### src/rtl/cart_mem_pkg.sv
`default_nettype none
// ============================================================================
//  Module   : cart_mem_pkg
//  Purpose  : Shared constants and the request-sequencer state encoding for
//             the cartridge memory arbiter (cart_mem_arb, cart_mem_fifo).
//  Revision : 1.0 - initial release
// ============================================================================
package cart_mem_pkg;

    // Default loader/CPU byte-address width and controller address width.
    localparam int c_ADDR_W    = 23;
    localparam int c_MEM_AW    = 23;

    // Default read-completion timeout, in clk cycles counted from ISSUE.
    localparam int c_READ_WAIT = 8;

    // Request sequencer states.
    typedef enum logic [2:0] {
        ST_IDLE    = 3'd0,
        ST_ISSUE   = 3'd1,
        ST_WAIT_LO = 3'd2,
        ST_WAIT_HI = 3'd3,
        ST_DONE    = 3'd4
    } state_t;

endpackage : cart_mem_pkg
`default_nettype wire

### src/rtl/cart_mem_fifo.sv
`default_nettype none
// ============================================================================
//  Module   : cart_mem_fifo
//  Purpose  : Small synchronous FIFO holding loader {addr, data} entries.
//             A push while full is dropped unless a pop happens in the same
//             cycle, in which case both are accepted without loss.
//  Ports    : clk, rst      - clock, asynchronous active-high reset
//             push, wdata   - write strobe and entry
//             pop, rdata    - read strobe and head entry (show-ahead)
//             full, empty   - occupancy flags
//             count         - number of stored entries (0..DEPTH)
//  Revision : 1.0 - initial release
// ============================================================================
module cart_mem_fifo #(
    parameter int DEPTH = 4,
    parameter int WIDTH = 31
) (
    input  logic                     clk,
    input  logic                     rst,
    input  logic                     push,
    input  logic [WIDTH-1:0]         wdata,
    input  logic                     pop,
    output logic [WIDTH-1:0]         rdata,
    output logic                     full,
    output logic                     empty,
    output logic [$clog2(DEPTH):0]   count
);

    localparam int c_PW = $clog2(DEPTH);

    logic [WIDTH-1:0] r_mem [DEPTH];
    logic [c_PW-1:0]  r_wptr;
    logic [c_PW-1:0]  r_rptr;
    logic [c_PW:0]    r_count;

    logic             w_pop_ok;
    logic             w_push_ok;

    assign w_pop_ok  = pop && !empty;
    // A full FIFO can still take a byte when the head leaves this cycle.
    assign w_push_ok = push && (!full || w_pop_ok);

    always_ff @(posedge clk or posedge rst) begin
        if (rst) begin
            r_wptr  <= '0;
            r_rptr  <= '0;
            r_count <= '0;
        end else begin
            if (w_push_ok) begin
                r_wptr <= r_wptr + c_PW'(1);
            end
            if (w_pop_ok) begin
                r_rptr <= r_rptr + c_PW'(1);
            end
            case ({w_push_ok, w_pop_ok})
                2'b10:   r_count <= r_count + (c_PW + 1)'(1);
                2'b01:   r_count <= r_count - (c_PW + 1)'(1);
                default: r_count <= r_count;
            endcase
        end
    end

    // Storage needs no reset: occupancy is tracked by the pointers/count.
    always_ff @(posedge clk) begin
        if (w_push_ok) begin
            r_mem[r_wptr] <= wdata;
        end
    end

    assign rdata = r_mem[r_rptr];
    assign full  = (r_count == (c_PW + 1)'(DEPTH));
    assign empty = (r_count == '0);
    assign count = r_count;

endmodule : cart_mem_fifo
`default_nettype wire

### src/rtl/cart_mem_arb.sv
`default_nettype none
// ============================================================================
//  Module   : cart_mem_arb
//  Purpose  : Arbitrates a byte loader and a CPU read port onto a single
//             8-bit-mode SDRAM controller request interface. Loader bytes
//             are buffered and have priority over CPU reads.
//  Ports    : clk, init                 - clock, async active-high reset
//             ld_wr/ld_addr/ld_data     - loader byte strobe/address/data
//             ld_wait, ld_ovf           - loader back-pressure, sticky overflow
//             cpu_rd/cpu_addr           - CPU read request (level) / address
//             cpu_dout, cpu_valid       - read byte, one-cycle valid pulse
//             mem_addr/din/wtbt/we/rd   - controller request outputs
//             mem_dout, mem_ready       - controller response inputs
//  Revision : 1.0 - initial release
// ============================================================================
module cart_mem_arb
    import cart_mem_pkg::*;
#(
    parameter int                  ADDR_W     = c_ADDR_W,
    parameter logic [c_MEM_AW-1:0] BASE       = '0,
    parameter int                  READ_WAIT  = c_READ_WAIT,
    parameter int                  FIFO_DEPTH = 4
) (
    input  logic                clk,
    input  logic                init,
    input  logic                ld_wr,
    input  logic [ADDR_W-1:0]   ld_addr,
    input  logic [7:0]          ld_data,
    output logic                ld_wait,
    output logic                ld_ovf,
    input  logic                cpu_rd,
    input  logic [ADDR_W-1:0]   cpu_addr,
    output logic [7:0]          cpu_dout,
    output logic                cpu_valid,
    output logic [22:0]         mem_addr,
    output logic [15:0]         mem_din,
    output logic [1:0]          mem_wtbt,
    output logic                mem_we,
    output logic                mem_rd,
    input  logic [15:0]         mem_dout,
    input  logic                mem_ready
);

    localparam int c_FW  = ADDR_W + 8;
    localparam int c_CW  = $clog2(FIFO_DEPTH);
    localparam int c_RCW = $clog2(READ_WAIT + 1);

    state_t              r_state;
    state_t              w_next;

    logic [c_FW-1:0]     w_head;
    logic [ADDR_W-1:0]   w_head_addr;
    logic [7:0]          w_head_data;
    logic                w_full;
    logic                w_empty;
    logic [c_CW:0]       w_count;
    logic                w_pop;

    logic                w_start_wr;
    logic                w_start_rd;
    logic                w_busy;

    logic [c_MEM_AW-1:0] r_mem_addr;
    logic [15:0]         r_mem_din;
    logic [7:0]          r_cpu_dout;
    logic                r_is_rd;
    logic [c_RCW-1:0]    r_rd_cnt;
    logic                r_lo_seen;
    logic                r_ovf;

    logic                w_unused;

    // ------------------------------------------------------------------
    // Loader write buffer
    // ------------------------------------------------------------------
    cart_mem_fifo #(
        .DEPTH (FIFO_DEPTH),
        .WIDTH (c_FW)
    ) u_fifo (
        .clk   (clk),
        .rst   (init),
        .push  (ld_wr),
        .wdata ({ld_addr, ld_data}),
        .pop   (w_pop),
        .rdata (w_head),
        .full  (w_full),
        .empty (w_empty),
        .count (w_count)
    );

    assign w_head_addr = w_head[c_FW-1:8];
    assign w_head_data = w_head[7:0];

    // One slot of headroom so a loader reacting a cycle late still fits.
    assign ld_wait = (w_count >= (c_CW + 1)'(FIFO_DEPTH - 1));

    // Overflow only when the byte is really lost (no same-cycle pop).
    always_ff @(posedge clk or posedge init) begin
        if (init) begin
            r_ovf <= 1'b0;
        end else if (ld_wr && w_full && !w_pop) begin
            r_ovf <= 1'b1;
        end
    end

    assign ld_ovf = r_ovf;

    // ------------------------------------------------------------------
    // Request start decode. A loader byte arriving this very cycle also
    // blocks a CPU read, so a same-cycle write is always issued first.
    // ------------------------------------------------------------------
    assign w_start_wr = (r_state == ST_IDLE) && !w_empty;
    assign w_start_rd = (r_state == ST_IDLE) && w_empty && cpu_rd && !ld_wr;

    // ------------------------------------------------------------------
    // FSM: state register
    // ------------------------------------------------------------------
    always_ff @(posedge clk or posedge init) begin
        if (init) begin
            r_state <= ST_IDLE;
        end else begin
            r_state <= w_next;
        end
    end

    // ------------------------------------------------------------------
    // FSM: next-state logic
    // ------------------------------------------------------------------
    always_comb begin
        w_next = r_state;
        case (r_state)
            ST_IDLE: begin
                if (w_start_wr || w_start_rd) begin
                    w_next = ST_ISSUE;
                end
            end
            ST_ISSUE: begin
                w_next = ST_WAIT_LO;
            end
            ST_WAIT_LO: begin
                // Controller acknowledges by dropping ready; if it never
                // does within two cycles, move on regardless.
                if (!mem_ready || r_lo_seen) begin
                    w_next = ST_WAIT_HI;
                end
            end
            ST_WAIT_HI: begin
                if (mem_ready ||
                    (r_is_rd && (r_rd_cnt >= c_RCW'(READ_WAIT - 1)))) begin
                    w_next = ST_DONE;
                end
            end
            ST_DONE: begin
                w_next = ST_IDLE;
            end
            default: begin
                w_next = ST_IDLE;
            end
        endcase
    end

    // ------------------------------------------------------------------
    // FSM: outputs
    // ------------------------------------------------------------------
    always_comb begin
        w_pop     = 1'b0;
        w_busy    = 1'b0;
        mem_we    = 1'b0;
        mem_rd    = 1'b0;
        cpu_valid = 1'b0;
        w_pop     = w_start_wr;
        w_busy    = (r_state == ST_ISSUE) || (r_state == ST_WAIT_LO) ||
                    (r_state == ST_WAIT_HI);
        // DONE drops the request so the controller sees a fresh edge next time.
        mem_we    = w_busy && !r_is_rd;
        mem_rd    = w_busy && r_is_rd;
        cpu_valid = (r_state == ST_DONE) && r_is_rd;
    end

    // ------------------------------------------------------------------
    // Request datapath: address/data latched once at start so they stay
    // stable for the whole transaction.
    // ------------------------------------------------------------------
    always_ff @(posedge clk or posedge init) begin
        if (init) begin
            r_mem_addr <= '0;
            r_mem_din  <= '0;
            r_is_rd    <= 1'b0;
            r_rd_cnt   <= '0;
            r_lo_seen  <= 1'b0;
            r_cpu_dout <= '0;
        end else begin
            if (w_start_wr) begin
                r_mem_addr <= BASE + c_MEM_AW'(w_head_addr);
                r_mem_din  <= {w_head_data, w_head_data};
                r_is_rd    <= 1'b0;
            end else if (w_start_rd) begin
                r_mem_addr <= BASE + c_MEM_AW'(cpu_addr);
                r_is_rd    <= 1'b1;
            end

            // Cycles elapsed since ISSUE; zero during the ISSUE cycle.
            if (w_start_wr || w_start_rd) begin
                r_rd_cnt <= '0;
            end else if (r_rd_cnt != c_RCW'(READ_WAIT)) begin
                r_rd_cnt <= r_rd_cnt + c_RCW'(1);
            end

            r_lo_seen <= (r_state == ST_WAIT_LO) && mem_ready;

            if (r_is_rd && (r_state == ST_WAIT_HI) && (w_next == ST_DONE)) begin
                r_cpu_dout <= mem_dout[7:0];
            end
        end
    end

    assign mem_addr = r_mem_addr;
    assign mem_din  = r_mem_din;
    assign mem_wtbt = 2'b00;
    assign cpu_dout = r_cpu_dout;

    // Upper controller byte is never used in 8-bit mode.
    assign w_unused = ^mem_dout[15:8];

endmodule : cart_mem_arb
`default_nettype wire
### config.mk
export PLATFORM = asap7
export DESIGN_NAME = cart_mem_arb
export DESIGN_NICKNAME = d
export VERILOG_FILES = /design/src/rtl/cart_mem_pkg.sv /design/src/rtl/cart_mem_fifo.sv /design/src/rtl/cart_mem_arb.sv
export SDC_FILE = /design/constraint.sdc
export NUM_CORES = 1
export LEC_CHECK = 0
export ABC_AREA = 1
export BUFFER_PORTS_ARGS = -buffer_cell BUFx2_ASAP7_75t_R
export CORE_MARGIN = 1.2
export CORE_UTILIZATION = 58
export CORNER = BC
export CTS_CLUSTER_SIZE = 30
export DETAILED_ROUTE_END_ITERATION = 6
export PLACE_DENSITY = 0.82
export SYNTH_ARGS = -nofsm -noshare
export SYNTH_HDL_FRONTEND = slang
export SYNTH_HIERARCHICAL = 1
export SYNTH_MINIMUM_KEEP_SIZE = 0
export SYNTH_SLANG_ARGS = --single-unit
### constraint.sdc
# times in ps, capacitances in fF
create_clock -name clk -period 370 [get_ports clk]
set_input_delay 18.5 -clock clk [delete_from_list [all_inputs] [get_ports clk]]
set_output_delay 18.5 -clock clk [all_outputs]
set_load 0.5 [all_outputs]
==> results of run 1 <==
[metal layers]
layer  share of wire [%]  wire [µm]  vias to the layer above  GRT usage (%)
M1                     -          -                     3593              -
M3                    50       1239                      501          21.58
M4                   9.4        231                       74          2.535
M5                   2.9         71                        0          2.844
M7                     0          0                        -              0
M2                    37        919                     4898          24.07
M6                     0          0                        0              0
[final timing paths]
kind	endpoint	slack (ps)	cells after the start
max	u_fifo/r_mem[1][6]	64	10
min	r_lo_seen	5	5
max reg2reg	u_fifo/r_mem[1][6]	64	10
min reg2reg	mem_addr[13]	39	1
max in group asynchronous	mem_addr[4]	274	6
min in group asynchronous	u_fifo/count[2]	7	6
[cells by family (layout without fill, tap and decap cells)]
logic type / Yosys count / in the layout / share of synthesized area [%]
other: 3 / 58 / 0.1069
XOR/XNOR: 7 / 7 / 0.9148
buffers and inverters: 132 / 456 / 7.259
flip-flops: 180 / 180 / 46.76
AO/OA/AOI/OAI: 327 / 327 / 27.00
AND/OR/NAND/NOR: 243 / 243 / 17.95
[state kept, by name (all words and copies together), names as in the netlist]
register,cells
r_lo_seen,1
r_rd_cnt,4
u_fifo/r_rptr,2
r_state,3
u_fifo/r_wptr,2
u_fifo/count,3
r_is_rd,1
mem_addr,23
u_fifo/r_mem,124
ld_ovf,1
mem_din,8
cpu_dout,8
[Yosys cell counts, types with 5 or more instances]
master         n
AND2x2         5
AO21x1       135
BUFx2         38
BUFx3         16
BUFx6f        12
DFFASRHQNx1   56
DFFHQNx1     124
INVx1         64
NAND2x1      178
NAND2x2        6
NOR2x1        40
OA21x2       127
OAI21x1       36
OAI22x1       23
XOR2x2         7
[timing repair]
action,CTS,global route
setup endpoints to repair,0,0
endpoints found under the hold margin,179,0
hold buffers,227,0
[worst min-delay path, cell delays in order]
cell and delay [ps]:
BUFx2 10, BUFx2 12, BUFx2 14, AND4x1 12, BUFx2 12
[where the power goes]
part | internal, mW | switching [mW]
Sequential | 1.36 | 0.273
Clock | 0.374 | 0.270
Combinational | 1.17 | 1.07
Total | 2.91 | 1.61
[through the flow]
step,power (mW),setup WS (ps),utilization (%),hold slack [ps]
after floorplan,3.469,95.21,-,15.94
after global placement,3.684,86.68,63.96,28.94
after detailed placement,3.708,83.79,63.96,29.19
after CTS,4.504,73.65,74.55,2.697
after global routing,4.660,58.45,74.55,2.303
final,4.516,64.44,74.55,5.395
[area by class of cell]
type                       instances  share of cell area (%)
clock buffer                      25                   3.164
clock inverter                     6                  0.3211
inverter                          65                   1.870
multi-input combinational        577                   36.46
sequential                       180                   37.17
tap                              106                   2.002
tie                               58                   1.643
timing repair buffer             360                   17.37
==> summary.txt, run 1 <==
CP peak stage delay - 52 ps
Design Area, Final - 154.4 µm²
DRT Wirelength - 2461 µm
Total congestion overflow - 0
Cells after Synth - 892
Worst IR Drop VDD - 0.01013 V
Crit path capture type - flip-flop
Most frequent cells in the layout - 347 x BUFx2, 178 x NAND2x1, 135 x AO21x1, 127 x OA21x2, 124 x DFFHQNx1
Syn_area_per_cell - 0.1376 µm²
Die area - 287.1 µm²
Register area - 57.39 µm²
CTS root buffer - BUFx4
CP Cell Sequence - INVx1 -> NOR2x1 -> NOR2x2 -> INVx1 -> AOI21x1 -> NAND2x2 -> BUFx3 -> NAND2x1 -> OA21x2 -> BUFx2
DP Area - 132.5 µm²
Setup CP Type - flip-flop to flip-flop
Number of vias per cell - 6.584
Status - complete, no violations
Residual DRC count - 0
First-pass GRT wire length - 3929 µm
Final worst-path cycle share - 82.58%
Via count - 9066
CTS buffer count - 17
Layout Skew - 3.877 ps
Most common cell after layout, fill and taps aside - BUFx2
Die Ht - 16.95 µm
Slew @ Worst Pin - 184.4 ps
Clock buffer depth - 2
Clock Sinks - 180
Slew Limit Fails - 0
HP Start - mem_ready
RSZ-0062 raised after global routing - no
Area share of the largest cell type after synthesis - 29.46%
Finish-stage setup viols - 0
I/O Buffers - 118
Routed WL per cell - 1.787 µm
Setup TNS Final - 0 ps
Fillers - 978
Area grow syn2layout - 25.81%
Mapped Area - 122.7 µm²
Area of the core - 207.1 µm²
NumNets Final - 1334
I/O Pins - 129
Post_cts resized - 0
GP Congestion - 0.5315
Clk pin slew, worst setup/hold paths - 13 ps
Fin. Hold Viols - 0
N_diodes - 0
CTS tree - built
# rows - 53
Cell mode on critical path - INVx1
Post-route minimum period - 305.6 ps
Die Width - 16.95 µm
Pwr/cell area - 29250 nW/µm²
H-tree depth - 4
Pre-antenna DRT Iters - 4
Yosys cell types - 28
YS warnings - 33
Buf/Inv on CP - 4
Share of layout cells above drive strength 1 - 42.80%
Crit. Startpoint - u_fifo/count[2]
Largest delay contributor family on the critical path - buffers and inverters
Synth area leaders - DFFHQNx1 29%, DFFASRHQNx1 17%, NAND2x1 13%
Relative slew margins - 42.38%
Initial DRC count - 143
CP max FO - 24
Vias in the first global route - 8411
Worst hold path type - primary input to flip-flop
Max-cap violations - 0
Postcts setup bufs - 0
Placed insts - 1119
Synth Register Bits - 180
Critical-path top delay cell - DFFASRHQNx1
Worst reg2reg path startpoint - u_fifo/count[2]
Clk Latency, worst-skew pair - 62 ps
Register area share after synthesis - 46.76%
Post-route ant nets - 0
CP required - 424 ps
Pleak - 85.62 nW
Largest net degree at the start of global routing - 64
GRT Total Usage - 10.46%
Area occupied by multi-input gates - 56.29 µm²
WP data arrival - 359 ps
Starting density of the core - 59.26%
Fmax - 3273 MHz
Synth Flop Type - DFFHQNx1
Setup crit start kind - flip-flop
Estimated wirelength of the detail-placed design - 1470 µm
Yosys top cell by area - DFFHQNx1
Post-synth ARST share - 31.11%
Final non-filler cell total - 1377
(Power assumes the default switching activity.)
==> run 2: changes to the inputs <==
--- a/config.mk
+++ b/config.mk
@@ -8,11 +8,11 @@
 export ABC_AREA = 1
 export BUFFER_PORTS_ARGS = -buffer_cell BUFx2_ASAP7_75t_R
 export CORE_MARGIN = 1.2
-export CORE_UTILIZATION = 58
+export CORE_UTILIZATION = 53
 export CORNER = BC
 export CTS_CLUSTER_SIZE = 30
 export DETAILED_ROUTE_END_ITERATION = 6
-export PLACE_DENSITY = 0.82
+export PLACE_DENSITY = 0.79
 export SYNTH_ARGS = -nofsm -noshare
 export SYNTH_HDL_FRONTEND = slang
 export SYNTH_HIERARCHICAL = 1
==> constraint.sdc (replaced) <==
# times in ps, capacitances in fF
create_clock -name clk -period 280 [get_ports clk]
set_input_delay 14 -clock clk [delete_from_list [all_inputs] [get_ports clk]]
set_output_delay 14 -clock clk [all_outputs]
set_load 0.5 [all_outputs]
==> run 2 against run 1 <==
Final cell count up 3.2%. Clock skew up 0.77 ps. Sequential share of layout area down 0.86 points. Wire length up 3.2%. Clock power up 27%. Critical path depth down 3. Critical path type unchanged. Critical endpoint is now u_fifo/count[0]. Highest routed layer unchanged.
==> summary.txt, run 2 (same netlist as run 1, synthesis figures left out) <==
Estimated wirelength of the detail-placed design - 1492 µm (+1.4%)
Pleak - 87.96 nW (+2.7%)
CP required - 328 ps (-96 ps)
Largest reg by FF count - u_fifo/r_mem
Die Ht - 17.62 µm (+4.0%)
Crit path capture type - flip-flop
Number of vias per cell - 6.453 (-2.0%)
Share of layout cells above drive strength 1 - 44.55% (+1.7 points)
Residual DRC count - 0 (unchanged)
Relative slew margins - 63.05% (+21 points)
N_diodes - 0 (unchanged)
Switch Pwr - 2.191 mW (+36%)
Logic pwr share - 50.8% (+1.3 points)
Slew @ Worst Pin - 118.3 ps (-66.13 ps)
Worst hold path type - primary input to flip-flop
Worst IR Drop VDD - 0.01119 V (+11%)
Total congestion overflow - 0 (unchanged)
Clock share of power - 13.6% (-0.7 points)
CP max FO - 41 (+71%)
Status - complete, no violations
Starting density of the core - 54.46% (-4.8 points)
CTS tree - built
Finish-stage setup viols - 0 (unchanged)
Pre-CTS WS - 3.828 ps (-79.96 ps)
Area occupied by multi-input gates - 56.29 µm² (unchanged)
Setup crit start kind - flip-flop
I/O Buffers - 118 (unchanged)
Setup TNS Final - 0 ps (unchanged)
DRT Wirelength - 2540 µm (+3.2%)
Pwr/cell area - 38170 nW/µm² (+31%)
Layout Skew - 4.652 ps (+0.7744 ps)
Fillers - 1094 (+12%)
Die Width - 17.62 µm (+4.0%)
Vias in the first global route - 8621 (+2.5%)
Largest net degree at the start of global routing - 42 (-34%)
Area of the core - 225.3 µm² (+8.8%)
Fmax - 3702 MHz (+13%)
Clock buffer depth - 2 (unchanged)
I/O Pins - 129 (unchanged)
Setup CP Type - flip-flop to flip-flop
H-tree depth - 4 (unchanged)
CTS buffer count - 17 (unchanged)
Initial DRC count - 108 (-24%)
Register area - 57.39 µm² (unchanged)
Clk pin slew, worst setup/hold paths - 14 ps (about the same)
Post-route minimum period - 270.2 ps (-35.41 ps)
Post-route worst setup slack - 9.848 ps (-54.59 ps)
Clock Sinks - 180 (unchanged)
GP Congestion - 0.5292 (-0.43%)
Core Util, Final - 70.14% (-4.4 points)
Routed WL per cell - 1.787 µm (about the same)
First-pass GRT wire length - 4073 µm (+3.7%)
Die area - 310.3 µm² (+8.1%)
RSZ-0062 raised after global routing - no
Max reg flops - 124 (unchanged)
Post-route ant nets - 0 (unchanged)
Fin. Hold Viols - 0 (unchanged)
Seq pwr share - 35.6% (-0.7 points)
Sw frac - 36.32% (+0.70 points)
NumNets Final - 1373 (+2.9%)
Area grow syn2layout - 28.79%
Slew Limit Fails - 0 (unchanged)
Int Power - 3.841 mW (+32%)
Max-cap violations - 0 (unchanged)
CTS root buffer - BUFx4
Via count - 9170 (+1.1%)
Pre-antenna DRT Iters - 4 (unchanged)
Most frequent cells in the layout - 375 x BUFx2, 178 x NAND2x1, 135 x AO21x1, 127 x OA21x2, 124 x DFFHQNx1
WP data arrival - 318 ps (-41 ps)
Final worst-path cycle share - 96.48% (+14 points)
Most common cell after layout, fill and taps aside - BUFx2
# rows - 55 (+3.8%)
Clk Latency, worst-skew pair - 64 ps (+2 ps)
GRT Total Usage - 10.00% (-0.46 points)
-- run 2: critical path, stage by stage, from the launching register on --
cell	delay, ps
DFFASRHQNx1	53
INVx1	26
NOR2x1	22
NOR2x2	10
BUFx4	47
OAI21x1	34
XOR2x2	35
XOR2x2	24
-- run 2: path summary, 6_finish.rpt --
| path | from | to | slack [ps] | depth (start not counted) |
|---|---|---|---|---|
| setup / recovery | u_fifo/count[2] | u_fifo/count[0] | 10 | 7 |
| hold / removal | cpu_addr[10] | mem_addr[10] | 2 | 6 |
| setup reg to reg | u_fifo/count[2] | u_fifo/count[0] | 10 | 7 |
| hold reg to reg | mem_addr[11] | mem_addr[11] | 40 | 1 |
| max in group asynchronous | init | cpu_dout[3] | 180 | 7 |
| min in group asynchronous | init | u_fifo/r_rptr[1] | 14 | 7 |
-- run 2: what timing repair did --
item	in CTS	in global routing
endpoints found under the hold margin	186	28
hold buffers	233	23
setup buffers	0	2
gates resized for setup	0	2
endpoints found under the setup margin	0	77
-- run 2: layout make-up --
type,instances,area share [%]
sequential,180,36.31
multi-input combinational,577,35.62
timing repair buffer,399,19.12
clock buffer,19,2.454
tap,110,2.030
inverter,65,1.836
tie,58,1.605
clock inverter,13,1.024
-- run 2: through the flow --
| stage | cell area, µm² | cells | power [mW] | hold WS, ps |
|---|---|---|---|---|
| after floorplan | 125.1 | 947 | 4.584 | 11.44 |
| after global placement | 133.6 | 1131 | 4.888 | 24.67 |
| after detailed placement | 133.6 | 1131 | 4.914 | 24.82 |
| after CTS | 156.1 | 1396 | 5.994 | -30.58 |
| after global routing | 158.0 | 1421 | 6.243 | 0.04682 |
| final | 158.0 | 1421 | 6.033 | 2.080 |
-- run 2: power groups by stage --
| stage | Combinational (mW) | Sequential, mW | Clock, mW |
|---|---|---|---|
| 6_report | 3.06 | 2.15 | 0.819 |
| 2_1_floorplan | 2.45 | 2.13 | 0 |
| 3_3_place_gp | 2.72 | 2.17 | 0 |
| 4_1_cts | 3.02 | 2.15 | 0.826 |
| 5_1_grt | 3.21 | 2.18 | 0.852 |
| 3_5_place_dp | 2.74 | 2.17 | 0 |
-- run 2: metal layers --
| metal | wire, µm | global-route usage, % |
|---|---|---|
| M2 | 939 | 22.95 |
| M4 | 264 | 2.906 |
| M3 | 1276 | 20.66 |
| M6 | 0 | 0 |
| M5 | 59 | 2.205 |
| M7 | 0 | 0 |
==> run 3: changes to the inputs <==
--- a/config.mk
+++ b/config.mk
@@ -6,13 +6,14 @@
 export NUM_CORES = 1
 export LEC_CHECK = 0
 export ABC_AREA = 1
-export BUFFER_PORTS_ARGS = -buffer_cell BUFx2_ASAP7_75t_R
 export CORE_MARGIN = 1.2
-export CORE_UTILIZATION = 53
+export CORE_UTILIZATION = 59
 export CORNER = BC
+export CTS_BUF_LIST = BUFx2_ASAP7_75t_R BUFx4_ASAP7_75t_R BUFx8_ASAP7_75t_R
 export CTS_CLUSTER_SIZE = 30
 export DETAILED_ROUTE_END_ITERATION = 6
-export PLACE_DENSITY = 0.79
+export DONT_BUFFER_PORTS = 1
+export PLACE_DENSITY = 0.8
 export SYNTH_ARGS = -nofsm -noshare
 export SYNTH_HDL_FRONTEND = slang
 export SYNTH_HIERARCHICAL = 1
==> run 3 against run 2 <==
The flow now finishes with violations (negative setup slack). Wire length increased by 1.0%. Clock skew decreased by 0.89 ps. Sequential share of layout area increased by 1.2 points. Critical path type unchanged. Critical endpoint is now u_fifo/r_mem[2][22].
==> summary.txt, run 3 (same netlist as run 1, synthesis figures left out) <==
Pleak - 84.66 nW (-3.7%)
Cells on Worst Hold Path - 6 (unchanged)
Placed insts - 1006 (-11%)
CTS tree - built
Slew @ Worst Pin - 143.5 ps (+25.23 ps)
I/O Pins - 129 (unchanged)
Post-route minimum period - 282.6 ps (+12.49 ps)
Worst hold path type - primary input to flip-flop
Total congestion overflow - 0 (unchanged)
# rows - 52 (-5.5%)
DRT Wirelength - 2566 µm (+1.0%)
GRT Total Usage - 10.17% (+0.17 points)
Logic pwr share - 51.2% (+0.4 points)
Fillers - 964 (-12%)
Max reg flops - 124 (unchanged)
Status - finished, violations left
Finish-stage setup viols - 7 (+7)
Sw frac - 36.91% (+0.59 points)
Register area - 57.39 µm² (unchanged)
Crit path capture type - flip-flop
Setup CP Type - flip-flop to flip-flop
Int Power - 3.673 mW (-4.4%)
Area of the core - 201.7 µm² (-11%)
M4 usage - 3.091% (+0.19 points)
I/O Buffers - 0 (-100%)
Worst reg2reg path startpoint - u_fifo/count[0]
Max-cap violations - 0 (unchanged)
Setup crit end - u_fifo/r_mem[2][22]
Clock Sinks - 180 (unchanged)
Failing checks - negative setup slack
Final non-filler cell total - 1367 (-3.8%)
Fmax - 3538 MHz (-4.4%)
Reg2Reg Depth - 10 (+3)
WP data arrival - 333 ps (+15 ps)
GP Congestion - 0.5453 (+3.0%)
Crit Reg-Reg Endpoint - u_fifo/r_mem[2][22]
Seq pwr share - 36.9% (+1.3 points)
CTS root buffer - BUFx4
CTS buffer count - 17 (unchanged)
Die Width - 16.82 µm (-4.5%)
Share of layout cells above drive strength 1 - 42.52% (-2.0 points)
Relative slew margins - 55.16% (-7.9 points)
H-tree depth - 4 (unchanged)
CP required - 331 ps (+3 ps)
NumNets Final - 1325 (-3.5%)
Setup crit start kind - flip-flop
Worst IR Drop VDD - 0.01205 V (+7.7%)
Die area - 283.0 µm² (-8.8%)
Largest reg by FF count - u_fifo/r_mem
Layout Skew - 3.766 ps (-0.8862 ps)
Pre-CTS WS - 6.083 ps (+2.254 ps)
Vias in the first global route - 7822 (-9.3%)
Fin. Hold Viols - 0 (unchanged)
N_diodes - 0 (unchanged)
Estimated wirelength of the detail-placed design - 1446 µm (-3.1%)
Pwr/cell area - 38080 nW/µm² (-0.25%)
Starting density of the core - 60.85% (+6.4 points)
Area occupied by multi-input gates - 56.29 µm² (unchanged)
Post-route ant nets - 0 (unchanged)
Via count - 9143 (-0.29%)
Setup TNS Final - -7.719 ps (-7.719 ps)
Post-route worst setup slack - -2.644 ps (-12.49 ps)
Largest net degree at the start of global routing - 63 (+50%)
Number of vias per cell - 6.688 (+3.6%)
Initial DRC count - 135 (+25%)
Crit. Startpoint - u_fifo/count[0]
Clk Latency, worst-skew pair - 59 ps (-6 ps)
Clk pin slew, worst setup/hold paths - 17 ps (+3 ps)
Grt M2 use - 24.20% (+1.2 points)
Routed WL per cell - 1.877 µm (+5.0%)
GR peak layer - M2
Post-layout total power - 5.823 mW (-3.5%)
Slew Limit Fails - 0 (unchanged)
First-pass GRT wire length - 3784 µm (-7.1%)
Clock share of power - 11.9% (-1.7 points)
Final worst-path cycle share - 100.9% (+4.5 points)
Pre-antenna DRT Iters - 4 (unchanged)
Switch Pwr - 2.149 mW (-1.9%)
CP max FO - 62 (+51%)
Residual DRC count - 0 (unchanged)
GR Layer Usage M3 - 19.34% (-1.3 points)
Area grow syn2layout - 24.60%
Clock buffer depth - 2 (unchanged)
Die Ht - 16.82 µm (-4.5%)
R2R setup slack - -3 ps (-12 ps)
Most frequent cells in the layout - 327 x BUFx2, 178 x NAND2x1, 135 x AO21x1, 127 x OA21x2, 124 x DFFHQNx1
Most common cell after layout, fill and taps aside - BUFx2
-- run 3: cell types whose count changed in the layout (fill, tap and decap cells not counted), moves of 2 or more --
cell / previous run / this run
BUFx8: 0 / 18
BUFx6f: 13 / 8
INVx4: 4 / 2
INVx2: 1 / 6
BUFx3: 11 / 16
CKINVDCx5p33: 2 / 0
INVx5: 3 / 1
BUFx10: 16 / 0
INVx6: 1 / 3
BUFx2: 375 / 327
-- run 3: stage by stage --
| step | cell area, µm² | utilization, % | hold WS (ps) |
|---|---|---|---|
| detailed placement | 124.5 | 61.75 | 10.67 |
| global placement | 124.5 | 61.75 | 10.67 |
| finish | 152.9 | 75.82 | 3.601 |
| CTS | 144.0 | 71.41 | -43.49 |
| global route | 152.9 | 75.82 | -0.4427 |
| floorplan | 125.1 | - | 11.44 |
-- run 3: power groups by stage --
stage          Clock [mW]  Sequential, mW  Combinational (mW)
6_report            0.691            2.15                2.98
5_1_grt             0.722            2.18                3.12
4_1_cts             0.694            2.14                2.84
3_5_place_dp            0            2.17                2.55
3_3_place_gp            0            2.17                2.53
2_1_floorplan           0            2.13                2.45
-- run 3: worst max-delay path, cell delays in order, from the launching register on --
cell	delay, ps
DFFASRHQNx1	54
NAND2x2	24
NOR2x1	18
NOR2x2	10
INVx1	10
AOI21x1	28
NAND2x2	10
BUFx6f	21
NAND2x1	24
OA21x2	19
BUFx2	13
-- run 3: worst min-delay path by stage --
stage | to | from | slack, ps
floorplan | u_fifo/count[0] | init | 11
global placement | u_fifo/count[2] | init | 11
detailed placement | u_fifo/count[2] | init | 11
CTS | u_fifo/r_mem[1][23] | ld_addr[15] | -43
global route | mem_addr[8] | cpu_addr[8] | -0.4
finish | mem_addr[11] | cpu_addr[11] | 4
-- run 3: final cells by class --
cell class | instances | area share (%)
Clock inverter | 12 | 0.6484
Tap cell | 104 | 1.983
Timing Repair Buffer | 351 | 17.29
Tie cell | 58 | 1.659
Inverter | 65 | 1.907
Multi-Input combinational cell | 577 | 36.81
Clock buffer | 20 | 2.174
Sequential cell | 180 | 37.53
-- run 3: repair_timing --
action                     CTS  global route
hold buffers               208           118
setup buffers                0             3
gates resized for setup      0             3
setup endpoints to repair    0            28
hold endpoints to repair   185            84
-- run 3: per-layer routing --
metal	share of wire (%)	wire length (µm)
M5	2.7	69
M4	11	273
M6	0	0
M2	37	939
M3	50	1283
M7	0	0
